The PDK used here is ASAP7 with modified .lib files: the timing, capacitance and power values were changed, while the .lef, .gds and wire RC files are unchanged. All results below are for the modified .lib, and differ from what the original PDK gives.

<file path="src/rtl/mac_vector_engine.sv">
`default_nettype none
// ============================================================================
// Module   : mac_vector_engine
// Brief    : Streamed dot-product engine, y = sat(bias + sum(a[i]*b[i])).
// Revision : 1.0
// ============================================================================
module mac_vector_engine #(
    parameter int DATA_W = 8,
    parameter int OUT_W  = 16,
    parameter int LEN_W  = 8,
    parameter int ACC_W  = 32,
    parameter int SIGNED = 1
) (
    input  logic              clk,
    input  logic              reset_n,
    input  logic              start,
    input  logic [LEN_W-1:0]  len,
    input  logic [OUT_W-1:0]  bias,
    input  logic              in_valid,
    output logic              in_ready,
    input  logic [DATA_W-1:0] a,
    input  logic [DATA_W-1:0] b,
    output logic              out_valid,
    input  logic              out_ready,
    output logic [OUT_W-1:0]  y,
    output logic              sat,
    output logic              busy
);

    localparam int               c_P_W     = 2 * DATA_W;
    localparam logic [LEN_W-1:0] c_LEN_ONE = LEN_W'(1);

    localparam logic [1:0] c_IDLE  = 2'd0;
    localparam logic [1:0] c_ACCUM = 2'd1;
    localparam logic [1:0] c_DRAIN = 2'd2;
    localparam logic [1:0] c_DONE  = 2'd3;

    logic [1:0]        r_state;
    logic [1:0]        w_state_next;
    logic [LEN_W-1:0]  r_len;
    logic [LEN_W-1:0]  r_cnt;
    logic [ACC_W-1:0]  r_acc;
    logic [ACC_W-1:0]  w_acc_next;
    logic [ACC_W-1:0]  w_bias_ext;
    logic [ACC_W-1:0]  w_p_ext;
    logic [c_P_W-1:0]  r_p;
    logic [c_P_W-1:0]  w_prod;
    logic [c_P_W-1:0]  w_a_ext;
    logic [c_P_W-1:0]  w_b_ext;
    logic              r_pv;
    logic              w_beat;
    logic              w_last;
    logic              r_out_valid;
    logic              r_sat;
    logic              w_sat_flag;
    logic [OUT_W-1:0]  r_y;
    logic [OUT_W-1:0]  w_sat_y;
    logic              w_in_ready;
    logic              w_busy;

    // Operands are widened to the product width first so the low 2*DATA_W
    // bits of a plain multiply are correct for either signedness.
    generate
        if (SIGNED != 0) begin : g_signed
            logic [ACC_W-OUT_W:0] w_upper;

            assign w_a_ext    = {{DATA_W{a[DATA_W-1]}}, a};
            assign w_b_ext    = {{DATA_W{b[DATA_W-1]}}, b};
            assign w_bias_ext = {{(ACC_W-OUT_W){bias[OUT_W-1]}}, bias};
            assign w_p_ext    = {{(ACC_W-c_P_W){r_p[c_P_W-1]}}, r_p};
            assign w_upper    = w_acc_next[ACC_W-1:OUT_W-1];

            always_comb begin
                w_sat_flag = ~((&w_upper) | (~|w_upper));
                w_sat_y    = w_acc_next[OUT_W-1:0];
                if (w_sat_flag) begin
                    if (w_acc_next[ACC_W-1]) begin
                        w_sat_y = {1'b1, {(OUT_W-1){1'b0}}};
                    end else begin
                        w_sat_y = {1'b0, {(OUT_W-1){1'b1}}};
                    end
                end
            end
        end else begin : g_unsigned
            assign w_a_ext    = {{DATA_W{1'b0}}, a};
            assign w_b_ext    = {{DATA_W{1'b0}}, b};
            assign w_bias_ext = {{(ACC_W-OUT_W){1'b0}}, bias};
            assign w_p_ext    = {{(ACC_W-c_P_W){1'b0}}, r_p};

            always_comb begin
                w_sat_flag = |w_acc_next[ACC_W-1:OUT_W];
                w_sat_y    = w_sat_flag ? {OUT_W{1'b1}} : w_acc_next[OUT_W-1:0];
            end
        end
    endgenerate

    assign w_prod     = w_a_ext * w_b_ext;
    assign w_acc_next = r_acc + (r_pv ? w_p_ext : {ACC_W{1'b0}});
    assign w_beat     = in_valid & w_in_ready;
    assign w_last     = (r_cnt == (r_len - c_LEN_ONE));

    // State register
    always_ff @(posedge clk or negedge reset_n) begin
        if (!reset_n) begin
            r_state <= c_IDLE;
        end else begin
            r_state <= w_state_next;
        end
    end

    // Next-state logic
    always_comb begin
        w_state_next = r_state;
        unique case (r_state)
            c_IDLE: begin
                if (start) begin
                    w_state_next = (len == '0) ? c_DRAIN : c_ACCUM;
                end
            end
            c_ACCUM: begin
                if (w_beat && w_last) begin
                    w_state_next = c_DRAIN;
                end
            end
            c_DRAIN: begin
                w_state_next = c_DONE;
            end
            c_DONE: begin
                if (out_ready) begin
                    w_state_next = c_IDLE;
                end
            end
            default: begin
                w_state_next = c_IDLE;
            end
        endcase
    end

    // Decoded state outputs
    always_comb begin
        w_in_ready = (r_state == c_ACCUM);
        w_busy     = (r_state != c_IDLE);
    end

    // Datapath: product pipeline, accumulator and held result
    always_ff @(posedge clk or negedge reset_n) begin
        if (!reset_n) begin
            r_len       <= '0;
            r_cnt       <= '0;
            r_acc       <= '0;
            r_p         <= '0;
            r_pv        <= 1'b0;
            r_y         <= '0;
            r_sat       <= 1'b0;
            r_out_valid <= 1'b0;
        end else begin
            unique case (r_state)
                c_IDLE: begin
                    if (start) begin
                        r_len <= len;
                        r_acc <= w_bias_ext;
                        r_cnt <= '0;
                        r_pv  <= 1'b0;
                    end
                end
                c_ACCUM: begin
                    r_acc <= w_acc_next;
                    r_pv  <= w_beat;
                    if (w_beat) begin
                        r_p   <= w_prod;
                        r_cnt <= r_cnt + c_LEN_ONE;
                    end
                end
                c_DRAIN: begin
                    r_acc       <= w_acc_next;
                    r_pv        <= 1'b0;
                    r_y         <= w_sat_y;
                    r_sat       <= w_sat_flag;
                    r_out_valid <= 1'b1;
                end
                c_DONE: begin
                    if (out_ready) begin
                        r_out_valid <= 1'b0;
                    end
                end
                default: begin
                    r_pv <= 1'b0;
                end
            endcase
        end
    end

    assign in_ready  = w_in_ready;
    assign busy      = w_busy;
    assign out_valid = r_out_valid;
    assign y         = r_y;
    assign sat       = r_sat;

endmodule
`default_nettype wire

</file>
<file path="config.mk">
export PLATFORM = asap7
export DESIGN_NAME = mac_vector_engine
export DESIGN_NICKNAME = d
export VERILOG_FILES = /design/src/rtl/mac_vector_engine.sv
export SDC_FILE = /design/constraint.sdc
export NUM_CORES = 1
export LEC_CHECK = 0
export CAP_MARGIN = 20
export CORE_MARGIN = 1.5
export CORE_UTILIZATION = 30
export CORNER = TC
export CTS_CLUSTER_SIZE = 30
export DETAILED_ROUTE_END_ITERATION = 6
export DONT_BUFFER_PORTS = 1
export PLACE_DENSITY = 0.55
export SLEW_MARGIN = 20
export SYNTH_ARGS = -nofsm -noshare
export SYNTH_HDL_FRONTEND = slang
export SYNTH_SLANG_ARGS = --single-unit
export TC_NLDM_LIB_FILES = /design/modified/asap7sc7p5t_AO_RVT_TT_nldm_211120.lib /design/modified/asap7sc7p5t_INVBUF_RVT_TT_nldm_220122.lib /design/modified/asap7sc7p5t_OA_RVT_TT_nldm_211120.lib /design/modified/asap7sc7p5t_SIMPLE_RVT_TT_nldm_211120.lib /design/modified/asap7sc7p5t_SEQ_RVT_TT_nldm_220123.lib
</file>
<file path="constraint.sdc">
# times in ps, capacitances in fF
create_clock -name clk -period 1670 [get_ports clk]
set_input_delay 334 -clock clk [delete_from_list [all_inputs] [get_ports clk]]
set_output_delay 334 -clock clk [all_outputs]
set_load 0.5 [all_outputs]
</file>
<file path="asap7_excerpts/config.mk">
# From asap7/config.mk (excerpt)
# The design's config.mk overrides what is set with ?=.
export DONT_USE_CELLS          = *x1p*_ASAP7* *xp*_ASAP7*
export DONT_USE_CELLS          += SDF* ICG*
export MIN_ROUTING_LAYER       ?= M2
export MIN_CLK_ROUTING_LAYER   ?= M4
export MAX_ROUTING_LAYER       ?= M7
</file>
<file path="asap7_excerpts/tech.lef">
# From asap7/lef/asap7_tech_1x_201209.lef (excerpt)
LAYER M2
  TYPE ROUTING ;
  DIRECTION HORIZONTAL ;
  WIDTH 0.018 ;
  PITCH 0.045 0.036 ;
END M2
LAYER M3
  TYPE ROUTING ;
  DIRECTION VERTICAL ;
  PITCH 0.036 ;
  WIDTH 0.018 ;
END M3
LAYER M4
  TYPE ROUTING ;
  DIRECTION HORIZONTAL ;
  PITCH 0.048 ;
  WIDTH 0.024 ;
END M4
LAYER M5
  TYPE ROUTING ;
  DIRECTION VERTICAL ;
  PITCH 0.048 ;
  WIDTH 0.024 ;
END M5
LAYER M6
  TYPE ROUTING ;
  DIRECTION HORIZONTAL ;
  PITCH 0.064 ;
  WIDTH 0.032 ;
END M6
LAYER M7
  TYPE ROUTING ;
  DIRECTION VERTICAL ;
  PITCH 0.064 ;
  WIDTH 0.032 ;
  TYPE ROUTING ;
  DIRECTION VERTICAL ;
END M7
# From asap7/lef/asap7sc7p5t_28_R_1x_220121a.lef (excerpt)
SITE asap7sc7p5t
  CLASS CORE ;
  SIZE 0.054 BY 0.270 ;
END asap7sc7p5t
</file>
<file path="asap7_excerpts/setRC.tcl">
# From asap7/setRC.tcl (excerpt)
# Resistance in kohm and capacitance in fF, per um of wire. Final timing uses extracted values instead.
set_layer_rc -layer M2 -resistance 4.62311E-02 -capacitance 1.84542E-01
set_layer_rc -layer M3 -resistance 3.63251E-02 -capacitance 1.53955E-01
set_layer_rc -layer M4 -resistance 2.03083E-02 -capacitance 1.89434E-01
set_layer_rc -layer M5 -resistance 1.93005E-02 -capacitance 1.71593E-01
set_layer_rc -layer M6 -resistance 1.18619E-02 -capacitance 1.76146E-01
set_layer_rc -layer M7 -resistance 1.25311E-02 -capacitance 1.47030E-01
set_wire_rc -signal -resistance 3.23151E-02 -capacitance 1.73323E-01
set_wire_rc -clock -resistance 5.13971E-02 -capacitance 1.44549E-01
</file>
<file path="asap7_excerpts/modified/cells.lib">
/* modified .lib: these are not the original PDK's values */
/* An excerpt, not the whole library; the values are the modified ones that the flow read. Cells:
   for some kinds of gate, the type with the most total area after synthesis (run 1). It also covers
   part of the worst setup path after synthesis (run 1). Delay tables are given for some arcs of
   that path, cut to the rows and columns near its slews and loads. Of an arc's conditions, only
   those that set its delay on the path are kept. Further tables are examples, with their first few
   index points only. Units and nominal conditions, the same in each file, are given once. Other
   cells, attributes and tables are omitted. */
/* /design/modified/asap7sc7p5t_AO_RVT_TT_nldm_211120.lib (modified) */
library (asap7sc7p5t_AO_RVT_TT_nldm_211120) {
  delay_model : table_lookup;
  capacitive_load_unit (1,ff);
  leakage_power_unit : "1pW";
  time_unit : "1ps";
  voltage_unit : "1V";
  nom_voltage : 0.7;
  lu_table_template (delay_template_7x7_x1) {
    variable_1 : input_net_transition;
    variable_2 : total_output_net_capacitance;
  }
  cell (AO21x1_ASAP7_75t_R) {
    area : 0.08748;
    leakage_power () {
      value : 188.066;
    }
    pin (Y) {
      direction : output;
      function : "(A1 * A2) + (B)";
      max_capacitance : 46.08;
      timing () {
        related_pin : "A2";
        timing_sense : positive_unate;
        timing_type : combinational;
        cell_rise (delay_template_7x7_x1) {
          index_1 ("5, 10");
          index_2 ("0.72, 1.44, 2.88");
          values ( \
            "19.8285, 23.724, 30.8072", \
            "21.6285, 25.5161, 32.6039" \
          );
        }
      }
    }
    pin (A1) {
      direction : input;
      capacitance : 0.422579;
      rise_capacitance : 0.422579;
      fall_capacitance : 0.416084;
    }
    pin (A2) {
      direction : input;
      capacitance : 0.433215;
      rise_capacitance : 0.433215;
      fall_capacitance : 0.432904;
    }
    pin (B) {
      direction : input;
      capacitance : 0.43376;
      rise_capacitance : 0.429028;
      fall_capacitance : 0.43376;
    }
  }
}
/* /design/modified/asap7sc7p5t_INVBUF_RVT_TT_nldm_220122.lib (modified) */
library (asap7sc7p5t_INVBUF_RVT_TT_nldm_211120) {
  lu_table_template (delay_template_7x7_x1) {
    variable_1 : input_net_transition;
    variable_2 : total_output_net_capacitance;
  }
  cell (BUFx2_ASAP7_75t_R) {
    area : 0.0729;
    leakage_power () {
      value : 230.56;
    }
    pin (Y) {
      direction : output;
      function : "A";
      max_capacitance : 92.16;
      timing () {
        related_pin : "A";
        timing_sense : positive_unate;
        timing_type : combinational;
        cell_rise (delay_template_7x7_x1) {
          index_1 ("10, 20");
          index_2 ("1.44, 2.88, 5.76");
          values ( \
            "21.0214, 24.6679, 31.5028", \
            "24.6505, 28.3217, 35.004" \
          );
        }
        cell_fall (delay_template_7x7_x1) {
          index_1 ("5, 10");
          index_2 ("2.88, 5.76");
          values ( \
            "23.8846, 29.7264", \
            "25.7794, 31.6218" \
          );
        }
      }
    }
    pin (A) {
      direction : input;
      capacitance : 0.491537;
      rise_capacitance : 0.491537;
      fall_capacitance : 0.491492;
    }
  }
  cell (INVx1_ASAP7_75t_R) {
    area : 0.04374;
    leakage_power () {
      value : 76.7382;
    }
    pin (Y) {
      direction : output;
      function : "!A";
      max_capacitance : 46.08;
      timing () {
        related_pin : "A";
        timing_sense : negative_unate;
        timing_type : combinational;
        cell_fall (delay_template_7x7_x1) {
          index_1 ("20, 40");
          index_2 ("0.72, 1.44");
          values ( \
            "11.4199, 15.113", \
            "14.994, 20.1395" \
          );
        }
      }
    }
    pin (A) {
      direction : input;
      capacitance : 0.508341;
      rise_capacitance : 0.508341;
      fall_capacitance : 0.508111;
    }
  }
}
/* /design/modified/asap7sc7p5t_OA_RVT_TT_nldm_211120.lib (modified) */
library (asap7sc7p5t_OA_RVT_TT_nldm_211120) {
  lu_table_template (delay_template_7x7_x1) {
    variable_1 : input_net_transition;
    variable_2 : total_output_net_capacitance;
  }
  cell (OA21x2_ASAP7_75t_R) {
    area : 0.10206;
    leakage_power () {
      value : 314.745;
    }
    pin (Y) {
      direction : output;
      function : "(A1 * B) + (A2 * B)";
      max_capacitance : 92.16;
      timing () {
        related_pin : "A1";
        timing_sense : positive_unate;
        timing_type : combinational;
        cell_rise (delay_template_7x7_x1) {
          index_1 ("5, 10");
          index_2 ("1.44, 2.88");
          values ( \
            "16.4072, 19.2759", \
            "17.5902, 20.457" \
          );
        }
      }
    }
    pin (A1) {
      direction : input;
      capacitance : 0.510309;
      rise_capacitance : 0.503373;
      fall_capacitance : 0.510309;
    }
    pin (A2) {
      direction : input;
      capacitance : 0.5381;
      rise_capacitance : 0.53721;
      fall_capacitance : 0.5381;
    }
    pin (B) {
      direction : input;
      capacitance : 0.526842;
      rise_capacitance : 0.526842;
      fall_capacitance : 0.519902;
    }
  }
}
/* /design/modified/asap7sc7p5t_SIMPLE_RVT_TT_nldm_211120.lib (modified) */
library (asap7sc7p5t_SIMPLE_RVT_TT_nldm_211120) {
  lu_table_template (delay_template_7x7_x1) {
    variable_1 : input_net_transition;
    variable_2 : total_output_net_capacitance;
  }
  power_lut_template (power_template_7x7_x1) {
    variable_1 : input_transition_time;
    variable_2 : total_output_net_capacitance;
  }
  cell (AND2x2_ASAP7_75t_R) {
    area : 0.08748;
    leakage_power () {
      value : 272.611;
    }
    pin (Y) {
      direction : output;
      function : "(A * B)";
      max_capacitance : 92.16;
      timing () {
        related_pin : "B";
        timing_sense : positive_unate;
        timing_type : combinational;
        cell_fall (delay_template_7x7_x1) {
          index_1 ("10, 20, 40");
          index_2 ("1.44, 2.88, 5.76");
          values ( \
            "18.4211, 21.1905, 25.903", \
            "21.6915, 24.4429, 29.1684", \
            "27.441, 30.2879, 34.9988" \
          );
        }
      }
    }
    pin (A) {
      direction : input;
      capacitance : 0.396327;
      rise_capacitance : 0.396327;
      fall_capacitance : 0.385484;
    }
    pin (B) {
      direction : input;
      capacitance : 0.431584;
      rise_capacitance : 0.43134;
      fall_capacitance : 0.431584;
    }
  }
  cell (FAx1_ASAP7_75t_R) {
    area : 0.20412;
    leakage_power () {
      value : 233.408;
    }
    pin (CON) {
      direction : output;
      function : "(!A * !B) + (!A * !CI) + (!B * !CI)";
      max_capacitance : 46.08;
      internal_power () {
        related_pin : "CI";
        when : "(!A * B)";
        rise_power (power_template_7x7_x1) {
          index_1 ("5, 10");
          index_2 ("0.72, 1.44");
          values ( \
            "0.130609, 0.131116", \
            "0.129685, 0.130131" \
          );
        }
      }
    }
    pin (SN) {
      direction : output;
      function : "(A * B * !CI) + (A * !B * CI) + (!A * B * CI) + (!A * !B * !CI)";
      max_capacitance : 46.08;
      timing () {
        related_pin : "B";
        timing_sense : positive_unate;
        timing_type : combinational;
        when : "(A * !CI)";
        cell_fall (delay_template_7x7_x1) {
          index_1 ("10, 20, 40");
          index_2 ("0.72, 1.44, 2.88");
          values ( \
            "27.89, 37.7321, 57.1706", \
            "29.7547, 39.6557, 59.1311", \
            "33.3187, 43.3513, 62.8799" \
          );
        }
      }
    }
    pin (A) {
      direction : input;
      capacitance : 1.71734;
      rise_capacitance : 1.71389;
      fall_capacitance : 1.71734;
    }
    pin (B) {
      direction : input;
      capacitance : 1.87691;
      rise_capacitance : 1.87611;
      fall_capacitance : 1.87691;
    }
    pin (CI) {
      direction : input;
      capacitance : 1.40479;
      rise_capacitance : 1.40276;
      fall_capacitance : 1.40479;
    }
  }
  cell (NAND2x1_ASAP7_75t_R) {
    area : 0.08748;
    leakage_power () {
      value : 118.606;
    }
    pin (Y) {
      direction : output;
      function : "(!A) + (!B)";
      max_capacitance : 46.08;
      timing () {
        related_pin : "A";
        timing_sense : negative_unate;
        timing_type : combinational;
        cell_rise (delay_template_7x7_x1) {
          index_1 ("5, 10");
          index_2 ("0.72, 1.44");
          values ( \
            "9.13185, 11.7403", \
            "10.6414, 13.3355" \
          );
        }
      }
    }
    pin (A) {
      direction : input;
      capacitance : 0.752539;
      rise_capacitance : 0.752539;
      fall_capacitance : 0.725018;
    }
    pin (B) {
      direction : input;
      capacitance : 0.752652;
      rise_capacitance : 0.751521;
      fall_capacitance : 0.752652;
    }
  }
  cell (NOR2x1_ASAP7_75t_R) {
    area : 0.08748;
    leakage_power () {
      value : 116.529;
    }
    pin (Y) {
      direction : output;
      function : "(!A * !B)";
      max_capacitance : 46.08;
      timing () {
        related_pin : "A";
        timing_sense : negative_unate;
        timing_type : combinational;
        cell_rise (delay_template_7x7_x1) {
          index_1 ("5, 10");
          index_2 ("0.72, 1.44, 2.88");
          values ( \
            "9.30614, 12.1194, 17.6615", \
            "10.8138, 13.6492, 19.2202" \
          );
        }
      }
    }
    pin (A) {
      direction : input;
      capacitance : 0.811102;
      rise_capacitance : 0.780632;
      fall_capacitance : 0.811102;
    }
    pin (B) {
      direction : input;
      capacitance : 0.823916;
      rise_capacitance : 0.823916;
      fall_capacitance : 0.821915;
    }
  }
  cell (OR2x2_ASAP7_75t_R) {
    area : 0.08748;
    leakage_power () {
      value : 222.275;
    }
    pin (Y) {
      direction : output;
      function : "(A) + (B)";
      max_capacitance : 92.16;
      timing () {
        related_pin : "A";
        timing_sense : positive_unate;
        timing_type : combinational;
        cell_rise (delay_template_7x7_x1) {
          index_1 ("5, 10");
          index_2 ("1.44, 2.88");
          values ( \
            "13.27, 15.6897", \
            "14.5353, 16.9664" \
          );
        }
      }
    }
    pin (A) {
      direction : input;
      capacitance : 0.521919;
      rise_capacitance : 0.510322;
      fall_capacitance : 0.521919;
    }
    pin (B) {
      direction : input;
      capacitance : 0.536387;
      rise_capacitance : 0.536387;
      fall_capacitance : 0.535146;
    }
  }
  cell (TIEHIx1_ASAP7_75t_R) {
    area : 0.04374;
    leakage_power () {
      value : 1.72736;
    }
    pin (H) {
      direction : output;
      function : "1";
    }
  }
  cell (XNOR2x2_ASAP7_75t_R) {
    area : 0.16038;
    leakage_power () {
      value : 224.71;
    }
    pin (Y) {
      direction : output;
      function : "(A * B) + (!A * !B)";
      max_capacitance : 92.16;
      internal_power () {
        related_pin : "B";
        when : "!A";
        rise_power (power_template_7x7_x1) {
          index_1 ("5, 10");
          index_2 ("1.44, 2.88, 5.76");
          values ( \
            "0.416237, 0.4229, 0.429446", \
            "0.412872, 0.419258, 0.425565" \
          );
        }
      }
    }
    pin (A) {
      direction : input;
      capacitance : 0.992108;
      rise_capacitance : 0.987761;
      fall_capacitance : 0.992108;
    }
    pin (B) {
      direction : input;
      capacitance : 0.959155;
      rise_capacitance : 0.959155;
      fall_capacitance : 0.852485;
    }
  }
  cell (XOR2x2_ASAP7_75t_R) {
    area : 0.16038;
    pin (Y) {
      direction : output;
      function : "(A * !B) + (!A * B)";
      max_capacitance : 92.16;
      timing () {
        related_pin : "A";
        timing_sense : negative_unate;
        timing_type : combinational;
        when : "B";
        cell_rise (delay_template_7x7_x1) {
          index_1 ("5, 10, 20");
          index_2 ("1.44, 2.88");
          values ( \
            "36.348, 40.6553", \
            "38.1919, 42.4914", \
            "41.8711, 46.1248" \
          );
        }
      }
    }
    pin (A) {
      direction : input;
      capacitance : 0.939254;
      rise_capacitance : 0.85593;
      fall_capacitance : 0.939254;
    }
    pin (B) {
      direction : input;
      capacitance : 0.991472;
      rise_capacitance : 0.991472;
      fall_capacitance : 0.983624;
    }
  }
}
/* /design/modified/asap7sc7p5t_SEQ_RVT_TT_nldm_220123.lib (modified) */
library (asap7sc7p5t_SEQ_RVT_TT_nldm_220123) {
  lu_table_template (delay_template_7x7) {
    variable_1 : input_net_transition;
    variable_2 : total_output_net_capacitance;
  }
  power_lut_template (passive_power_template_7x1) {
    variable_1 : input_transition_time;
  }
  cell (DFFASRHQNx1_ASAP7_75t_R) {
    area : 0.37908;
    leakage_power () {
      value : 510.742;
    }
    pin (QN) {
      direction : output;
      function : "IQN";
      max_capacitance : 46.08;
      timing () {
        related_pin : "CLK";
        timing_sense : non_unate;
        timing_type : rising_edge;
        cell_rise (delay_template_7x7) {
          index_1 ("5, 10, 20");
          index_2 ("0.72, 1.44");
          values ( \
            "50.7731, 55.9079", \
            "52.4806, 57.6136", \
            "55.8024, 60.9526" \
          );
        }
      }
    }
    pin (CLK) {
      direction : input;
      capacitance : 0.356432;
      rise_capacitance : 0.356432;
      fall_capacitance : 0.355044;
      internal_power () {
        when : "(!D * !RESETN * !SETN * !QN)";
        rise_power (passive_power_template_7x1) {
          index_1 ("5, 10, 20");
          values ( \
            "0.293715, 0.290519, 0.285151" \
          );
        }
      }
    }
    pin (D) {
      direction : input;
      capacitance : 0.432493;
      rise_capacitance : 0.432493;
      fall_capacitance : 0.430241;
    }
    pin (RESETN) {
      direction : input;
      capacitance : 0.569638;
      rise_capacitance : 0.569638;
      fall_capacitance : 0.567739;
    }
    pin (SETN) {
      direction : input;
      capacitance : 0.831176;
      rise_capacitance : 0.829475;
      fall_capacitance : 0.831176;
    }
    ff (IQN,IQNN) {
      clear : "!SETN";
      clocked_on : "CLK";
      next_state : "!D";
      preset : "!RESETN";
    }
  }
}
</file>
Results with the modified .lib:
; Word level (Yosys, flattened, before mapping)
; Index checks and enable logic that the tools add are counted.
[classes]
mul = 1
n_eq_ne = 8
n_addsub = 3
n_bitwise = 3
n_mux = 17
reduce_logical = 19
[op_table]
columns = cell, count
row1 = $mux 32, 2
row2 = $pmux 32 s2, 1
row3 = $add 32x32->32, 1
row4 = $mux 16, 2
row5 = $reduce_and 17->1, 1
row6 = $reduce_or 17->1, 1
row7 = $mul 8x8->16, 1
row8 = $mux 8, 2
row9 = $pmux 8 s2, 1
row10 = $reduce_and 2->1, 5
row11 = $add 8x1->8 const B, 1
row12 = $eq 8x8->1, 1
row13 = $logic_not 8->1, 1
row14 = $mux 2, 4
row15 = $pmux 2 s4, 1
row16 = $reduce_bool 2->1, 4
row17 = $sub 8x1->8 const B, 1
row18 = $ne 2x2->1 const B, 3
row19 = $reduce_and 3->1, 2
row20 = $eq 2x2->1 const B, 2
row21 = $pmux 1 s3, 1
row22 = $reduce_bool 3->1, 1
row23 = $eq 2x1->1 const B, 1
row24 = $logic_not 2->1, 1
row25 = 9 further kinds, 10
[totals]
regBits = 85
out_inout_bits = 20
wordCells = 60
inputBits = 45

; Longest topological paths before layout
; Gate-level depths: netlist (run 1).
[depth]
ltp_word = 6
ltp_mapped = 20
depth_no_buf = 18

; Worst setup path after synthesis (run 1)
; OpenSTA, ideal clock, no wires.
[synth_timing]
kind = input to register
startpoint = input port b[3]
endpoint = register r_p[14]
setup_slack_ps = 784.6
cell_stages = 20
t_arrival_ps = 867.0
required_time_ps = 1651.6
setup_time_ps = 18.4
path_buffers = 2
cell_sequence = BUFx2 AND2x2 XOR2x2 XNOR2x2 XNOR2x2 XNOR2x2 FAx1 FAx1 INVx1 MAJx2 MAJx2 MAJx2 MAJx2 MAJx2 MAJx2 MAJx2 MAJx2 XOR2x2 AO21x1 BUFx2
[synth_via]
elab_chain_len = 1
[synth_lines]
columns = element, line_no
row1 = start: declaration, 22  ; input logic [DATA_W-1:0] b,
row2 = $mul 8x8->16, 97  ; assign w_prod = w_a_ext * w_b_ext;
row3 = end signal: assignment, 170  ; r_p <= w_prod;
row4 = end: declaration, 46  ; logic [c_P_W-1:0] r_p;
; Every way passes these cells.
; A chain may end at the register's enable or synchronous reset.

; Worst setup path in the final report (run 1)
[layout_timing]
startpoint = input port a[3]
endpoint = register r_p[14]
[layout_via]
elab_chain_len = 1
[layout_lines]
columns = element, line_no
row1 = start: declaration, 21  ; input logic [DATA_W-1:0] a,
row2 = $mul 8x8->16, 97
; Every way passes these cells.

; Use of the excerpt's cells after synthesis (run 1)
[synth_cells_by_type]
columns = cell, count, area_um2
row1 = DFFASRHQNx1, 85, 32.222
row2 = XNOR2x2, 83, 13.312
row3 = FAx1, 46, 9.390
row4 = BUFx2, 103, 7.509
row5 = AND2x2, 85, 7.436
row6 = AO21x1, 83, 7.261
row7 = NAND2x1, 80, 6.998
row8 = INVx1, 139, 6.080
row9 = XOR2x2, 36, 5.774
row10 = NOR2x1, 53, 4.636
row11 = OA21x2, 43, 4.389
row12 = OR2x2, 24, 2.100
row13 = TIEHIx1, 1, 0.044
row14 = types not in the excerpt (37), 330, 40.591
row15 = total, 1191, 147.739

; Worst setup path after synthesis (run 1), arc by arc
; OpenSTA, ideal clock, no wires.
[synth_launch]
kind = input to register
input_arrival_ps = 334.0
[synth_path_arcs]
columns = cell, arc, edge_in_out, input_transition_ps, output_load_fF, cell_delay_ps, t_out_ps
row1 = BUFx2, A -> Y, fall -> fall, 0.0, 5.47, 27.2, 361.2
row2 = AND2x2, B -> Y, fall -> fall, 25.2, 2.00, 24.3, 385.5
row3 = XOR2x2, A -> Y, fall -> rise, 10.7, 0.96, 37.0, 422.5
row4 = XNOR2x2, B -> Y, rise -> fall, 12.1, 1.67, 41.5, 464.0
row5 = XNOR2x2, B -> Y, fall -> rise, 14.5, 1.39, 35.0, 499.0
row6 = XNOR2x2, B -> Y, rise -> fall, 14.0, 1.88, 42.7, 541.7
row7 = FAx1, B -> SN, fall -> fall, 15.4, 2.15, 48.4, 590.0
row8 = FAx1, A -> CON, fall -> rise, 36.8, 1.47, 24.8, 614.9
row9 = INVx1, A -> Y, rise -> fall, 34.8, 0.90, 15.3, 630.1
row10 = MAJx2, C -> Y, fall -> fall, 16.4, 0.90, 21.1, 651.2
row11 = MAJx2, C -> Y, fall -> fall, 7.9, 1.89, 21.0, 672.2
row12 = MAJx2, C -> Y, fall -> fall, 10.3, 0.90, 19.8, 692.0
row13 = MAJx2, C -> Y, fall -> fall, 7.9, 1.89, 21.0, 713.0
row14 = MAJx2, C -> Y, fall -> fall, 10.4, 0.90, 19.8, 732.8
row15 = MAJx2, C -> Y, fall -> fall, 8.0, 1.89, 21.0, 753.8
row16 = MAJx2, C -> Y, fall -> fall, 10.3, 0.90, 19.8, 773.5
row17 = MAJx2, C -> Y, fall -> fall, 7.9, 0.98, 19.4, 792.9
row18 = XOR2x2, B -> Y, fall -> rise, 8.0, 0.43, 34.9, 827.9
row19 = AO21x1, A2 -> Y, rise -> rise, 9.6, 0.49, 20.2, 848.1
row20 = BUFx2, A -> Y, rise -> rise, 11.2, 0.43, 18.9, 867.0
[synth_capture]
t_arrival_ps = 867.0
required_time_ps = 1651.6
setup_slack_ps = 784.6

Results with the modified .lib:
==> results of run 1 <==
flip-flops by register name (all words and copies together) (netlist names):
name / count
r_state: 2
y: 16
r_acc: 32
r_p: 16
out_valid: 1
r_len: 8
r_cnt: 8
sat: 1
r_pv: 1
metal layers:
metal  track usage  part of all wire  routed length, um  vias to the layer above
M2           0.149              0.43               1360                     5786
M3           0.106              0.44               1390                      449
M4          0.0153             0.086                271                       48
M5          0.0174             0.039                121                        0
M6               0                 0                  0                        0
M7               0                 0                  0                        -
M1               -                 -                  -                     3747
path summary, 6_finish.rpt:
check	start	endpoint	slack (ps)	depth (start not counted)
max	a[3]	r_p[14]	880	18
min	sat	sat	52	1
max reg2reg	r_pv	y[13]	986	13
min reg2reg	sat	sat	52	1
max in group asynchronous	reset_n	r_p[14]	1397	0
min in group asynchronous	reset_n	r_acc[2]	248	0
cell families (layout without fill, tap and decap cells):
family	after synthesis	count (layout)	share of synthesized area
AND/OR/NAND/NOR	372	372	0.233
AO/OA/AOI/OAI	280	280	0.226
buffers and inverters	260	159	0.105
XOR/XNOR	121	121	0.132
flip-flops	85	85	0.218
adder cells (fa/ha/maj)	72	72	0.0866
other	1	85	0.000296
final cells by class:
class | count | area [um^2]
Tie cell | 85 | 3.72
Tap cell | 162 | 4.72
Fill cell | 2226 | 335
Clock buffer | 12 | 2.25
Clock inverter | 3 | 0.277
Multi-Input combinational cell | 845 | 100
Inverter | 139 | 6.08
Timing Repair Buffer | 5 | 0.437
Sequential cell | 85 | 32.2
synthesized netlist by cell type (all sizes together):
cell	count	area, um^2
INV	139	6.08
BUF	121	9.40
AND2	85	7.44
DFFASRHQN	85	32.2
XNOR2	85	13.7
AO21	84	7.36
NAND2	80	7.00
AND3	54	4.84
NOR2	54	4.78
FA	46	9.39
OA21	43	4.39
OA211	37	4.32
XOR2	36	5.77
AOI21	27	3.15
AND4	26	2.65
MAJ	26	3.41
OR2	24	2.10
OR3	20	1.76
AO221	19	2.77
OAI21	15	1.75
AO31	11	2.57
AO32	11	1.28
AND5	10	1.34
OR5	9	1.05
AOI211	7	1.22
OAI22	7	1.02
OR4	5	0.510
AO211	4	0.933
NOR3	4	0.773
OA22	4	0.583
OA31	4	0.875
OA33	2	0.292
AO222	1	0.175
AO22	1	0.131
AOI221	1	0.204
AOI22	1	0.146
NAND3	1	0.160
OA222	1	0.175
TIEHI	1	0.0437
layout by cell type, fill, tap and decap left out, types with 5 or more instances in the layout:
cell type and instances:
INVx1 139, AND2x2 85, DFFASRHQNx1 85, TIEHIx1 85, XNOR2x2 83, AO21x1 83
NAND2x1 80, NOR2x1 53, AND3x1 53, FAx1 46, OA21x2 43, OA211x2 37
XOR2x2 36, AOI21x1 27, AND4x1 26, MAJx2 26, OR2x2 24, OR3x1 19
AO221x1 19, OAI21x1 15, AO32x1 11, AO31x2 11, BUFx8 11, OR5x1 9
AND5x1 9, AOI211x1 7, OAI22x1 7, OR4x1 5, BUFx3 5
power by group through the flow:
| stage | Sequential (mW) | Clock, mW | Combinational [mW] |
|---|---|---|---|
| 4_1_cts | 0.150 | 0.0411 | 0.406 |
| 6_report | 0.150 | 0.0402 | 0.405 |
| 3_3_place_gp | 0.152 | 0 | 0.402 |
| 2_1_floorplan | 0.121 | 0 | 0.409 |
| 5_1_grt | 0.154 | 0.0429 | 0.429 |
| 3_5_place_dp | 0.151 | 0 | 0.405 |
through the flow:
step | std cells | cell area, um^2 | setup WS (ps)
finish | 1336 | 150 | 880
global route | 1336 | 150 | 867
CTS | 1336 | 150 | 882
detailed placement | 1321 | 147 | 816
global placement | 1321 | 147 | 820
floorplan | 1275 | 151 | 785
==> results by group, run 1 <==
Outcome
  – Status: finished clean

Timing
  – WHS: about 52 ps
  – Fmax: around 1300 MHz
  – Slew @ Worst Pin: 190 ps
  – Final clock skew: 4.66 ps
  – Max-slew violations: 0
  – Fin crit share: 0.473
  – TNS Setup: 0 ps
  – RSZ-0062 raised after global routing: no
  – Max_slew headroom: 0.406
  – Final hold vios: 0
  – Post-route minimum period: about 790 ps
  – Final setup viols: 0

Power and ir drop
  – Static leakage: ~150 nW
  – Max VDD drop: 0.00125 V
  – Clock share of power: 0.068
  – Psw: about 0.28 mW
  – Seq pwr share: 0.252
  – Pwr Total: 0.596 mW
  – Combinational share of power: 0.680
  – Sw frac: 0.463
  – PwrDens: 3980 mW/mm^2
  – Pint: roughly 0.32 mW

Place
  – Port Buffer Count: 0
  – GPL Wtd Cong: 0.563
  – Hpwl dp: 2410 um

Setup path
  – Critical path peak fanout: 10
  – Type of the worst setup path: input pin to flop
  – Crit path buf inv count: 1
  – Worst-path cell chain: AND2x2 -> XOR2x2 -> XNOR2x2 -> XNOR2x2 -> XNOR2x2 -> FAx1 -> FAx1 -> INVx1 -> MAJx2 -> MAJx2 -> MAJx2 -> MAJx2 -> MAJx2 -> MAJx2 -> MAJx2 -> MAJx2 -> XOR2x2 -> AO21x1
  – CP Launch Type: input pin
  – Slowest CP cell: FAx1
  – Crit. End Element: flop
  – Crit-path leading delay family: adder cells
  – CP arrival: just over 800 ps
  – Most Frequent Cell on Critical Path: MAJx2
  – Crit path largest cell delay: roughly 52 ps
  – Crit path required time: about 1700 ps

Logic synthesis
  – Synth Area per Inst: 0.124 um^2
  – Yosys Warn Count: 1
  – Synthesized flop and latch total: 85
  – Unique masters post-synth: 50
  – Seq/Total Area, Yosys: 0.218
  – Mapped cell area: about 150 um^2
  – Post-synthesis instance total: about 1200

Global route
  – Largest net degree at the start of global routing: 86
  – Number of global-route vias before repair: between 8000 and 9000
  – Remaining global-route overflow: 0
  – All-Layer GR Usage: 0.0585
  – First-pass GRT wire length: slightly below 5000 um

Clock tree
  – Num CTS Buffers: 9
  – Worst skew pair latency: between 60 and 70 ps
  – Clock buffer depth: 2
  – H-tree depth: 3
  – CTS tree: built
  – Setup Fix Bufs, Post-CTS: 0
  – Clock sink count: between 80 and 90
  – Hold buffers post-CTS: 0
  – Worst-path clk slew: around 16 ps
  – Post-CTS sizing: 0
  – CTS root buf: BUFx8

Cells and area
  – Finished Core Util: 0.309
  – Share of layout cells above drive strength 1: 0.330
  – Antenna diodes: 0
  – Area Growth Syn to Fin: 1.32%
  – Layout net count: 1261

Drt
  – Wirelength per Cell: 2.35 um
  – Vias per std cell: ~7.5
  – ANT nets after route: 0
  – DR iter-0 viols: roughly 200
  – Drc violations: 0
  – WL final: 3140 um
  – Initial DRT Pass Iterations: 4
  – DR vias: between 10000 and 15000

Floorplanning
  – Core Region: approximately 480 um^2
  – Starting Density: 0.305
  – Rows: just over 80
  – Die X: 25.2 um
  – Die area: ~630 um^2
  – # IOs: 65
  – Die Span Y: ~25 um

Flow run
  – Max Cap Viol: 0

Min path
  – Worst hold path class: flop to flop
Note: power is estimated with default switching activity, not from simulation.
==> run 2, diff against run 1 <==
==> constraint.sdc (replaced) <==
# times in ps, capacitances in fF
create_clock -name clk -period 740 [get_ports clk]
set_input_delay 148 -clock clk [delete_from_list [all_inputs] [get_ports clk]]
set_output_delay 148 -clock clk [all_outputs]
set_load 0.5 [all_outputs]
Results with the modified .lib:
==> results by group, run 2 (synthesized netlist as in run 1, its figures left out) <==
Floorplanning
  – Core Region: 484 um^2 (unchanged)
  – Starting Density: 0.305 (unchanged)
  – # IOs: 65 (unchanged)
  – Die Span Y: 25.2 um (unchanged)
  – Die area: 635 um^2 (unchanged)
  – Rows: 81 (unchanged)
  – Die X: 25.2 um (unchanged)

Setup path
  – Crit path required time: 783 ps (was 1712 ps)
  – Crit. Startpoint: r_pv (was a[3])
  – Slowest CP cell: DFFASRHQNx1 (was FAx1)
  – Crit. End Element: flop (unchanged)
  – Worst Reg-to-Reg Cells: 12 (was 13)
  – Crit path buf inv count: 2 (was 1)
  – CP arrival: 671 ps (was 832 ps)
  – Crit path largest cell delay: 127 ps (was 52 ps)
  – Worst R2R End: y[10] (was y[13])
  – Reg2reg setup slack: 112 ps (was 986 ps)
  – Type of the worst setup path: flop to flop (was input pin to flop)
  – RR Startpoint: r_pv (unchanged)
  – Worst-path cell chain: BUFx3 -> INVx1 -> NAND2x1 -> AOI22x1 -> AO21x2 -> AOI211x1 -> AOI221x1 -> NOR3x1 -> AND5x1 -> AND4x1 -> OR2x2 -> AO221x1 (was AND2x2 -> XOR2x2 -> XNOR2x2 -> XNOR2x2 -> XNOR2x2 -> FAx1 -> FAx1 -> INVx1 -> MAJx2 -> MAJx2 -> MAJx2 -> MAJx2 -> MAJx2 -> MAJx2 -> MAJx2 -> MAJx2 -> XOR2x2 -> AO21x1)
  – Critical path peak fanout: 18 (was 10)
  – CP Launch Type: flop (was input pin)
  – Crit-path leading delay family: compound AO/OA/AOI/OAI gates (was adder cells)

Global route
  – Largest net degree at the start of global routing: 86 (unchanged)
  – First-pass GRT wire length: 4920 um (was 4850 um)
  – Remaining global-route overflow: 0 (unchanged)
  – Number of global-route vias before repair: 8940 (was 8813)
  – All-Layer GR Usage: 0.0595 (was 0.0585)

Flow run
  – Max Cap Viol: 0 (unchanged)

Timing
  – Max-slew violations: 0 (unchanged)
  – RSZ-0062 raised after global routing: no (unchanged)
  – TNS Setup: 0 ps (unchanged)
  – Final setup viols: 0 (unchanged)
  – Final clock skew: 3.74 ps (was 4.66 ps)
  – Slew @ Worst Pin: 181 ps (was 190 ps)
  – Fin crit share: 0.848
  – Max_slew headroom: 0.433 (was 0.406)
  – Fmax: between 1500 and 2000 MHz
  – Final hold vios: 0 (unchanged)
  – Post-route minimum period: around 630 ps

Place
  – Hpwl dp: 2430 um (was 2410 um)
  – GPL Wtd Cong: 0.555 (was 0.563)
  – Port Buffer Count: 0 (unchanged)

Drt
  – Vias per std cell: 7.53 (was 7.51)
  – Drc violations: 0 (unchanged)
  – DR iter-0 viols: 280 (was 201)
  – Initial DRT Pass Iterations: 4 (unchanged)
  – DR vias: 10100 (was 10000)
  – Wire length on M2: 1380 um (was 1360 um)
  – M3 WL: 1430 um (was 1390 um)
  – WL final: 3160 um (was 3140 um)
  – Top Metal Used: M5 (unchanged)
  – ANT nets after route: 0 (unchanged)
  – Wirelength per Cell: 2.35 um (about the same)
  – M4 wire length: 245 um (was 271 um)

Clock tree
  – H-tree depth: 3 (unchanged)
  – Setup Fix Bufs, Post-CTS: 0 (unchanged)
  – CTS root buf: BUFx8 (unchanged)
  – Num CTS Buffers: 9 (unchanged)
  – Post-CTS sizing: 0 (unchanged)
  – Worst skew pair latency: 63 ps (was 62 ps)
  – Hold buffers post-CTS: 0 (unchanged)
  – Clock buffer depth: 2 (unchanged)
  – Worst-path clk slew: 18 ps (was 16 ps)
  – Clock sink count: 85 (unchanged)
  – CTS tree: built (unchanged)

Power and ir drop
  – PwrDens: 8980 mW/mm^2 (was 3980 mW/mm^2)
  – Max VDD drop: 0.00194 V (was 0.00125 V)
  – Pwr Total: 1.35 mW (was 0.596 mW)
  – Static leakage: 153 nW (about the same)

Cells and area
  – Largest register FFs: 32 (unchanged)
  – Share of layout cells above drive strength 1: 0.332 (was 0.330)
  – Fillers: 2246 (was 2226)
  – Area Growth Syn to Fin: 1.53% (was 1.32%)
  – Layout net count: 1264 (was 1261)
  – Antenna diodes: 0 (unchanged)
  – Largest reg by FF count: r_acc (unchanged)
  – Commonest non-fill, non-tap cells in the layout: INVx1 (139), AND2x2 (85), DFFASRHQNx1 (85), TIEHIx1 (85) (unchanged)
  – Commonest non-fill, non-tap cell in the layout: INVx1 (unchanged)

Min path
  – Hold Path Sink: sat (unchanged)
  – Worst min-delay path startpoint: sat (unchanged)
  – WHS Path Cells: 1 (unchanged)
  – Worst hold path class: flop to flop (unchanged)

Outcome
  – Status: finished clean (unchanged)
[run 2: metrics by stage]
| step | utilization | cell area [um^2] | hold WS [ps] | instances | worst slack [ps] |
|---|---|---|---|---|---|
| 3_3_place_gp | 0.305 | 147 | 53.8 | 1324 | 75.9 |
| 2_1_floorplan | - | 151 | 50.2 | 1275 | 40.6 |
| 5_1_grt | 0.310 | 150 | 56.0 | 1340 | 89.2 |
| 3_5_place_dp | 0.305 | 147 | 54.2 | 1324 | 69.9 |
| 6_report | 0.310 | 150 | 53.8 | 1340 | 112 |
| 4_1_cts | 0.310 | 150 | 53.8 | 1340 | 116 |
[run 2: worst max path at each step]
| stage | end | slack (ps) | cells after the start |
|---|---|---|---|
| after global placement | r_p[14] | 76 | 18 |
| after floorplan | r_p[14] | 41 | 20 |
| after CTS | y[10] | 116 | 12 |
| final | y[10] | 112 | 12 |
| after detailed placement | r_p[14] | 70 | 18 |
| after global routing | y[14] | 89 | 12 |
[run 2: report_power, final]
| group | switching, mW | total, mW | internal (mW) |
|---|---|---|---|
| logic | 0.462 | 0.906 | 0.444 |
| registers | 0.117 | 0.351 | 0.233 |
| clock network | 0.0468 | 0.0901 | 0.0433 |
| total | 0.626 | 1.35 | 0.721 |
[run 2: metal layers]
layer / track usage / vias up
M1: - / 3753
M2: 0.153 / 5831
M3: 0.108 / 462
M4: 0.0159 / 49
M5: 0.0152 / 0
M6: 0 / 0
M7: 0 / -
[run 2: worst register-to-register path, stage by stage, from the launching register on]
cell and delay (ps):
DFFASRHQNx1 127, BUFx3 57, INVx1 36, NAND2x1 23, AOI22x1 22, AO21x2 43, AOI211x1 65, AOI221x1 79
NOR3x1 25, AND5x1 40, AND4x1 31, OR2x2 25, AO221x1 36
[run 2: layout make-up]
class / instances / area (um^2) / share of cell area
multi-input combinational: 845 / 100 / 0.667
sequential: 85 / 32.2 / 0.215
inverter: 139 / 6.08 / 0.0405
tap: 162 / 4.72 / 0.0315
tie: 85 / 3.72 / 0.0248
clock buffer: 11 / 2.07 / 0.0138
timing repair buffer: 8 / 0.758 / 0.00505
clock inverter: 5 / 0.437 / 0.00292
==> run 3, diff against run 2 <==
--- a/config.mk
+++ b/config.mk
@@ -5,6 +5,7 @@
 export SDC_FILE = /design/constraint.sdc
 export NUM_CORES = 1
 export LEC_CHECK = 0
+export ABC_AREA = 1
 export CAP_MARGIN = 20
 export CORE_MARGIN = 1.5
 export CORE_UTILIZATION = 30
==> constraint.sdc (replaced) <==
# times in ps, capacitances in fF
create_clock -name clk -period 615 [get_ports clk]
set_input_delay 123 -clock clk [delete_from_list [all_inputs] [get_ports clk]]
set_output_delay 123 -clock clk [all_outputs]
set_load 0.5 [all_outputs]
Results with the modified .lib:
==> results by group, run 3 <==
Outcome
  – Status: finished clean (unchanged)

Setup path
  – Crit. End Element: flop (unchanged)
  – Crit path buf inv count: 5 (was 2)
  – Worst-path cell chain: BUFx6f -> BUFx3 -> OAI21x1 -> INVx1 -> NOR2x1 -> NAND2x1 -> NOR2x1 -> INVx1 -> OAI21x1 -> OAI21x1 -> NAND2x1 -> NAND2x1 -> NAND2x1 -> NOR2x1 -> NAND2x1 -> NOR2x1 -> NAND2x2 -> NOR2x1 -> OAI21x1 -> BUFx3 -> OAI21x1 (was BUFx3 -> INVx1 -> NAND2x1 -> AOI22x1 -> AO21x2 -> AOI211x1 -> AOI221x1 -> NOR3x1 -> AND5x1 -> AND4x1 -> OR2x2 -> AO221x1)
  – Type of the worst setup path: flop to flop (unchanged)
  – Crit path largest cell delay: 81 ps (was 127 ps)
  – Slowest CP cell: DFFASRHQNx1 (unchanged)
  – Crit-path leading delay family: simple AND/OR/NAND/NOR gates (was compound AO/OA/AOI/OAI gates)
  – Crit path required time: 671 ps (was 783 ps)
  – CP Launch Type: flop (unchanged)
  – Critical path peak fanout: 20 (was 18)
  – CP arrival: 583 ps (was 671 ps)

Timing
  – Final clock skew: 7.02 ps (was 3.74 ps)
  – Post-route minimum period: 527 ps (was 628 ps)
  – TNS Setup: 0 ps (unchanged)
  – Max_slew headroom: 0.370 (was 0.433)
  – Fin crit share: 0.857 (was 0.848)
  – Final setup viols: 0 (unchanged)
  – Final hold vios: 0 (unchanged)
  – Fmax: 1900 MHz (was 1590 MHz)
  – RSZ-0062 raised after global routing: no (unchanged)
  – Max-slew violations: 0 (unchanged)
  – Slew @ Worst Pin: 202 ps (was 181 ps)

Clock tree
  – Num CTS Buffers: 9 (unchanged)
  – CTS tree: built (unchanged)
  – Post-CTS sizing: 0 (unchanged)
  – Setup Fix Bufs, Post-CTS: 0 (unchanged)
  – H-tree depth: 3 (unchanged)
  – Clock buffer depth: 2 (unchanged)
  – CTS root buf: BUFx8 (unchanged)
  – Hold buffers post-CTS: 0 (unchanged)
  – Worst-path clk slew: 18 ps (about the same)
  – Clock sink count: 85 (unchanged)
  – Worst skew pair latency: 66 ps (was 63 ps)

Logic synthesis
  – Share of the synthesized area in the top cell type: 0.210 (was 0.218)
  – Most frequent cell after synthesis: NAND2x1 (was INVx1)
  – Post-synthesis instance total: 1314 (was 1191)
  – Dominant synthesized flop cell: DFFASRHQNx1 (unchanged)
  – Seq/Total Area, Yosys: 0.210 (was 0.218)
  – Largest cells by area after synthesis: DFFASRHQNx1 (21%), NAND2x1 (14%), OAI21x1 (10%) (was DFFASRHQNx1 (22%), XNOR2x2 (9.0%), FAx1 (6.4%))
  – Leading area contributor after synthesis: DFFASRHQNx1 (unchanged)
  – Yosys Warn Count: 1 (unchanged)
  – Mapped cell area: 153 um^2 (was 148 um^2)
  – Synthesized flop and latch total: 85 (unchanged)
  – Unique masters post-synth: 39 (was 50)
  – Synth Area per Inst: 0.117 um^2 (was 0.124 um^2)
  – Fraction of registers with async set/reset: 1.00 (unchanged)
  – Post-synth top cells: NAND2x1 (241), INVx1 (204), OAI21x1 (134) (was INVx1 (139), BUFx2 (103), AND2x2 (85), DFFASRHQNx1 (85))

Drt
  – DR iter-0 viols: 163 (was 280)
  – ANT nets after route: 0 (unchanged)
  – WL final: 3120 um (was 3160 um)
  – Initial DRT Pass Iterations: 3 (was 4)
  – Drc violations: 0 (unchanged)
  – Wirelength per Cell: 2.04 um (was 2.35 um)
  – Vias per std cell: 6.71 (was 7.53)
  – DR vias: 10300 (was 10100)

Global route
  – All-Layer GR Usage: 0.0593 (was 0.0595)
  – First-pass GRT wire length: 4980 um (was 4920 um)
  – Number of global-route vias before repair: 9649 (was 8940)
  – Remaining global-route overflow: 0 (unchanged)
  – Largest net degree at the start of global routing: 86 (unchanged)

Place
  – GPL Wtd Cong: 0.566 (was 0.555)
  – Port Buffer Count: 0 (unchanged)
  – Placed Cells: 1518 (was 1324)
  – Hpwl dp: 2630 um (was 2430 um)
  – Placed Area: 158 um^2 (was 147 um^2)

Power and ir drop
  – Max VDD drop: 0.00370 V (was 0.00194 V)
  – Static leakage: 161 nW (was 153 nW)
  – PwrDens: 11100 mW/mm^2 (was 8980 mW/mm^2)

Cells and area
  – Share of layout cells above drive strength 1: 0.189 (was 0.332)
  – Antenna diodes: 0 (unchanged)
  – Largest register FFs: 32 (unchanged)
  – Commonest non-fill, non-tap cell in the layout: NAND2x1 (was INVx1)
  – Final instance area: 161 um^2 (was 150 um^2)
  – Largest reg by FF count: r_acc (unchanged)
  – Layout net count: 1454 (was 1264)
  – Fillers: 2410 (was 2246)
  – Commonest non-fill, non-tap cells in the layout: NAND2x1 (241), INVx1 (202), OAI21x1 (134), NOR2x1 (108) (was INVx1 (139), AND2x2 (85), DFFASRHQNx1 (85), TIEHIx1 (85))
  – Non-filler cells in the finished layout: 1534 (was 1340)
  – Area Growth Syn to Fin: 4.63% (was 1.53%)

Floorplanning
  – Rows: 83 (was 81)
  – Die Span Y: 25.6 um (was 25.2 um)
  – Die X: 25.6 um (was 25.2 um)
  – # IOs: 65 (unchanged)
  – Starting Density: 0.303 (was 0.305)
  – Core Region: 506 um^2 (was 484 um^2)
  – Die area: 656 um^2 (was 635 um^2)

Min path
  – Worst hold path class: input pin to async pin (was flop to flop)

Flow run
  – Max Cap Viol: 0 (unchanged)
-- run 3: cell types whose count changed in the layout (fill, tap and decap cells not counted), sizes merged, moves of 18 or more --
cell and delta:
AO21 -41, INV +66, NAND3 +25, NAND2 +175
OA211 -33, MAJ -23, XNOR2 -68, AO221 -18
AND3 -34, OAI21 +119, NOR2 +58, AND4 -25
-- run 3: cells by family (layout without fill, tap and decap cells) --
kind of cell / Yosys count / in the layout / synth area share
AND/OR/NAND/NOR: 555 / 555 / 0.347
XOR/XNOR: 69 / 69 / 0.0721
AO/OA/AOI/OAI: 290 / 290 / 0.213
adder cells (fa/ha/maj): 49 / 49 / 0.0638
buffers and inverters: 265 / 235 / 0.0936
other: 1 / 85 / 0.000285
flip-flops: 85 / 85 / 0.210
-- run 3: final timing paths --
kind                                   to  startpoint  depth (start not counted)  slack (ps)
worst max-delay path                y[12]        r_pv                         21          88
worst min-delay path            r_acc[14]     reset_n                          0          42
worst max register to register      y[12]        r_pv                         21          88
worst min register to register   r_acc[3]    r_acc[3]                          1          58
max in group asynchronous        r_cnt[7]     reset_n                          0         537
min in group clk                 r_acc[2]     bias[2]                          2          57
-- run 3: cell type report --
cell class / instances / area (um^2) / area share
tie cells: 85 / 3.72 / 0.0232
flip-flops and latches: 85 / 32.2 / 0.201
repair buffers: 12 / 1.11 / 0.00690
multi-input cells: 963 / 107 / 0.665
well taps: 166 / 4.84 / 0.0301
clock inverters: 3 / 0.321 / 0.00200
inverters: 207 / 9.13 / 0.0568
clock buffers: 13 / 2.39 / 0.0149
-- run 3: report_power, final --
group | total (mW) | switching (mW) | leakage, nW | internal, mW
clock | 0.114 | 0.0553 | 6.26 | 0.0582
sequential | 0.399 | 0.0902 | 26.5 | 0.309
combinational | 1.28 | 0.813 | 129 | 0.464
total | 1.79 | 0.958 | 161 | 0.831
-- run 3: through the flow --
step                      hold WS, ps  setup slack, ps   util  total power, mW
final                            41.7             88.2  0.317             1.79
after global placement           57.6             38.9  0.312             1.68
after detailed placement         58.7             35.0  0.312             1.69
after floorplan                  55.0             28.2      -             1.55
after CTS                        36.7             90.8  0.317             1.80
after global routing             39.1             64.0  0.317             1.89
-- run 3: routing by layer --
layer	up-vias	GRT usage	wire, um
M7	-	0	0
M6	0	0	0
M5	2	0.0139	98
M4	54	0.0161	213
M3	380	0.119	1520
M2	5818	0.139	1300
M1	4038	-	-
-- run 3: worst reg2reg max path, delay by kind of cell (launching register included) --
family | cells | stage delay (ps)
AOI/OAI and AO/OA | 5 | 102
buffers and inverters | 5 | 159
DFF | 1 | 81
and+or+nand+nor | 11 | 176
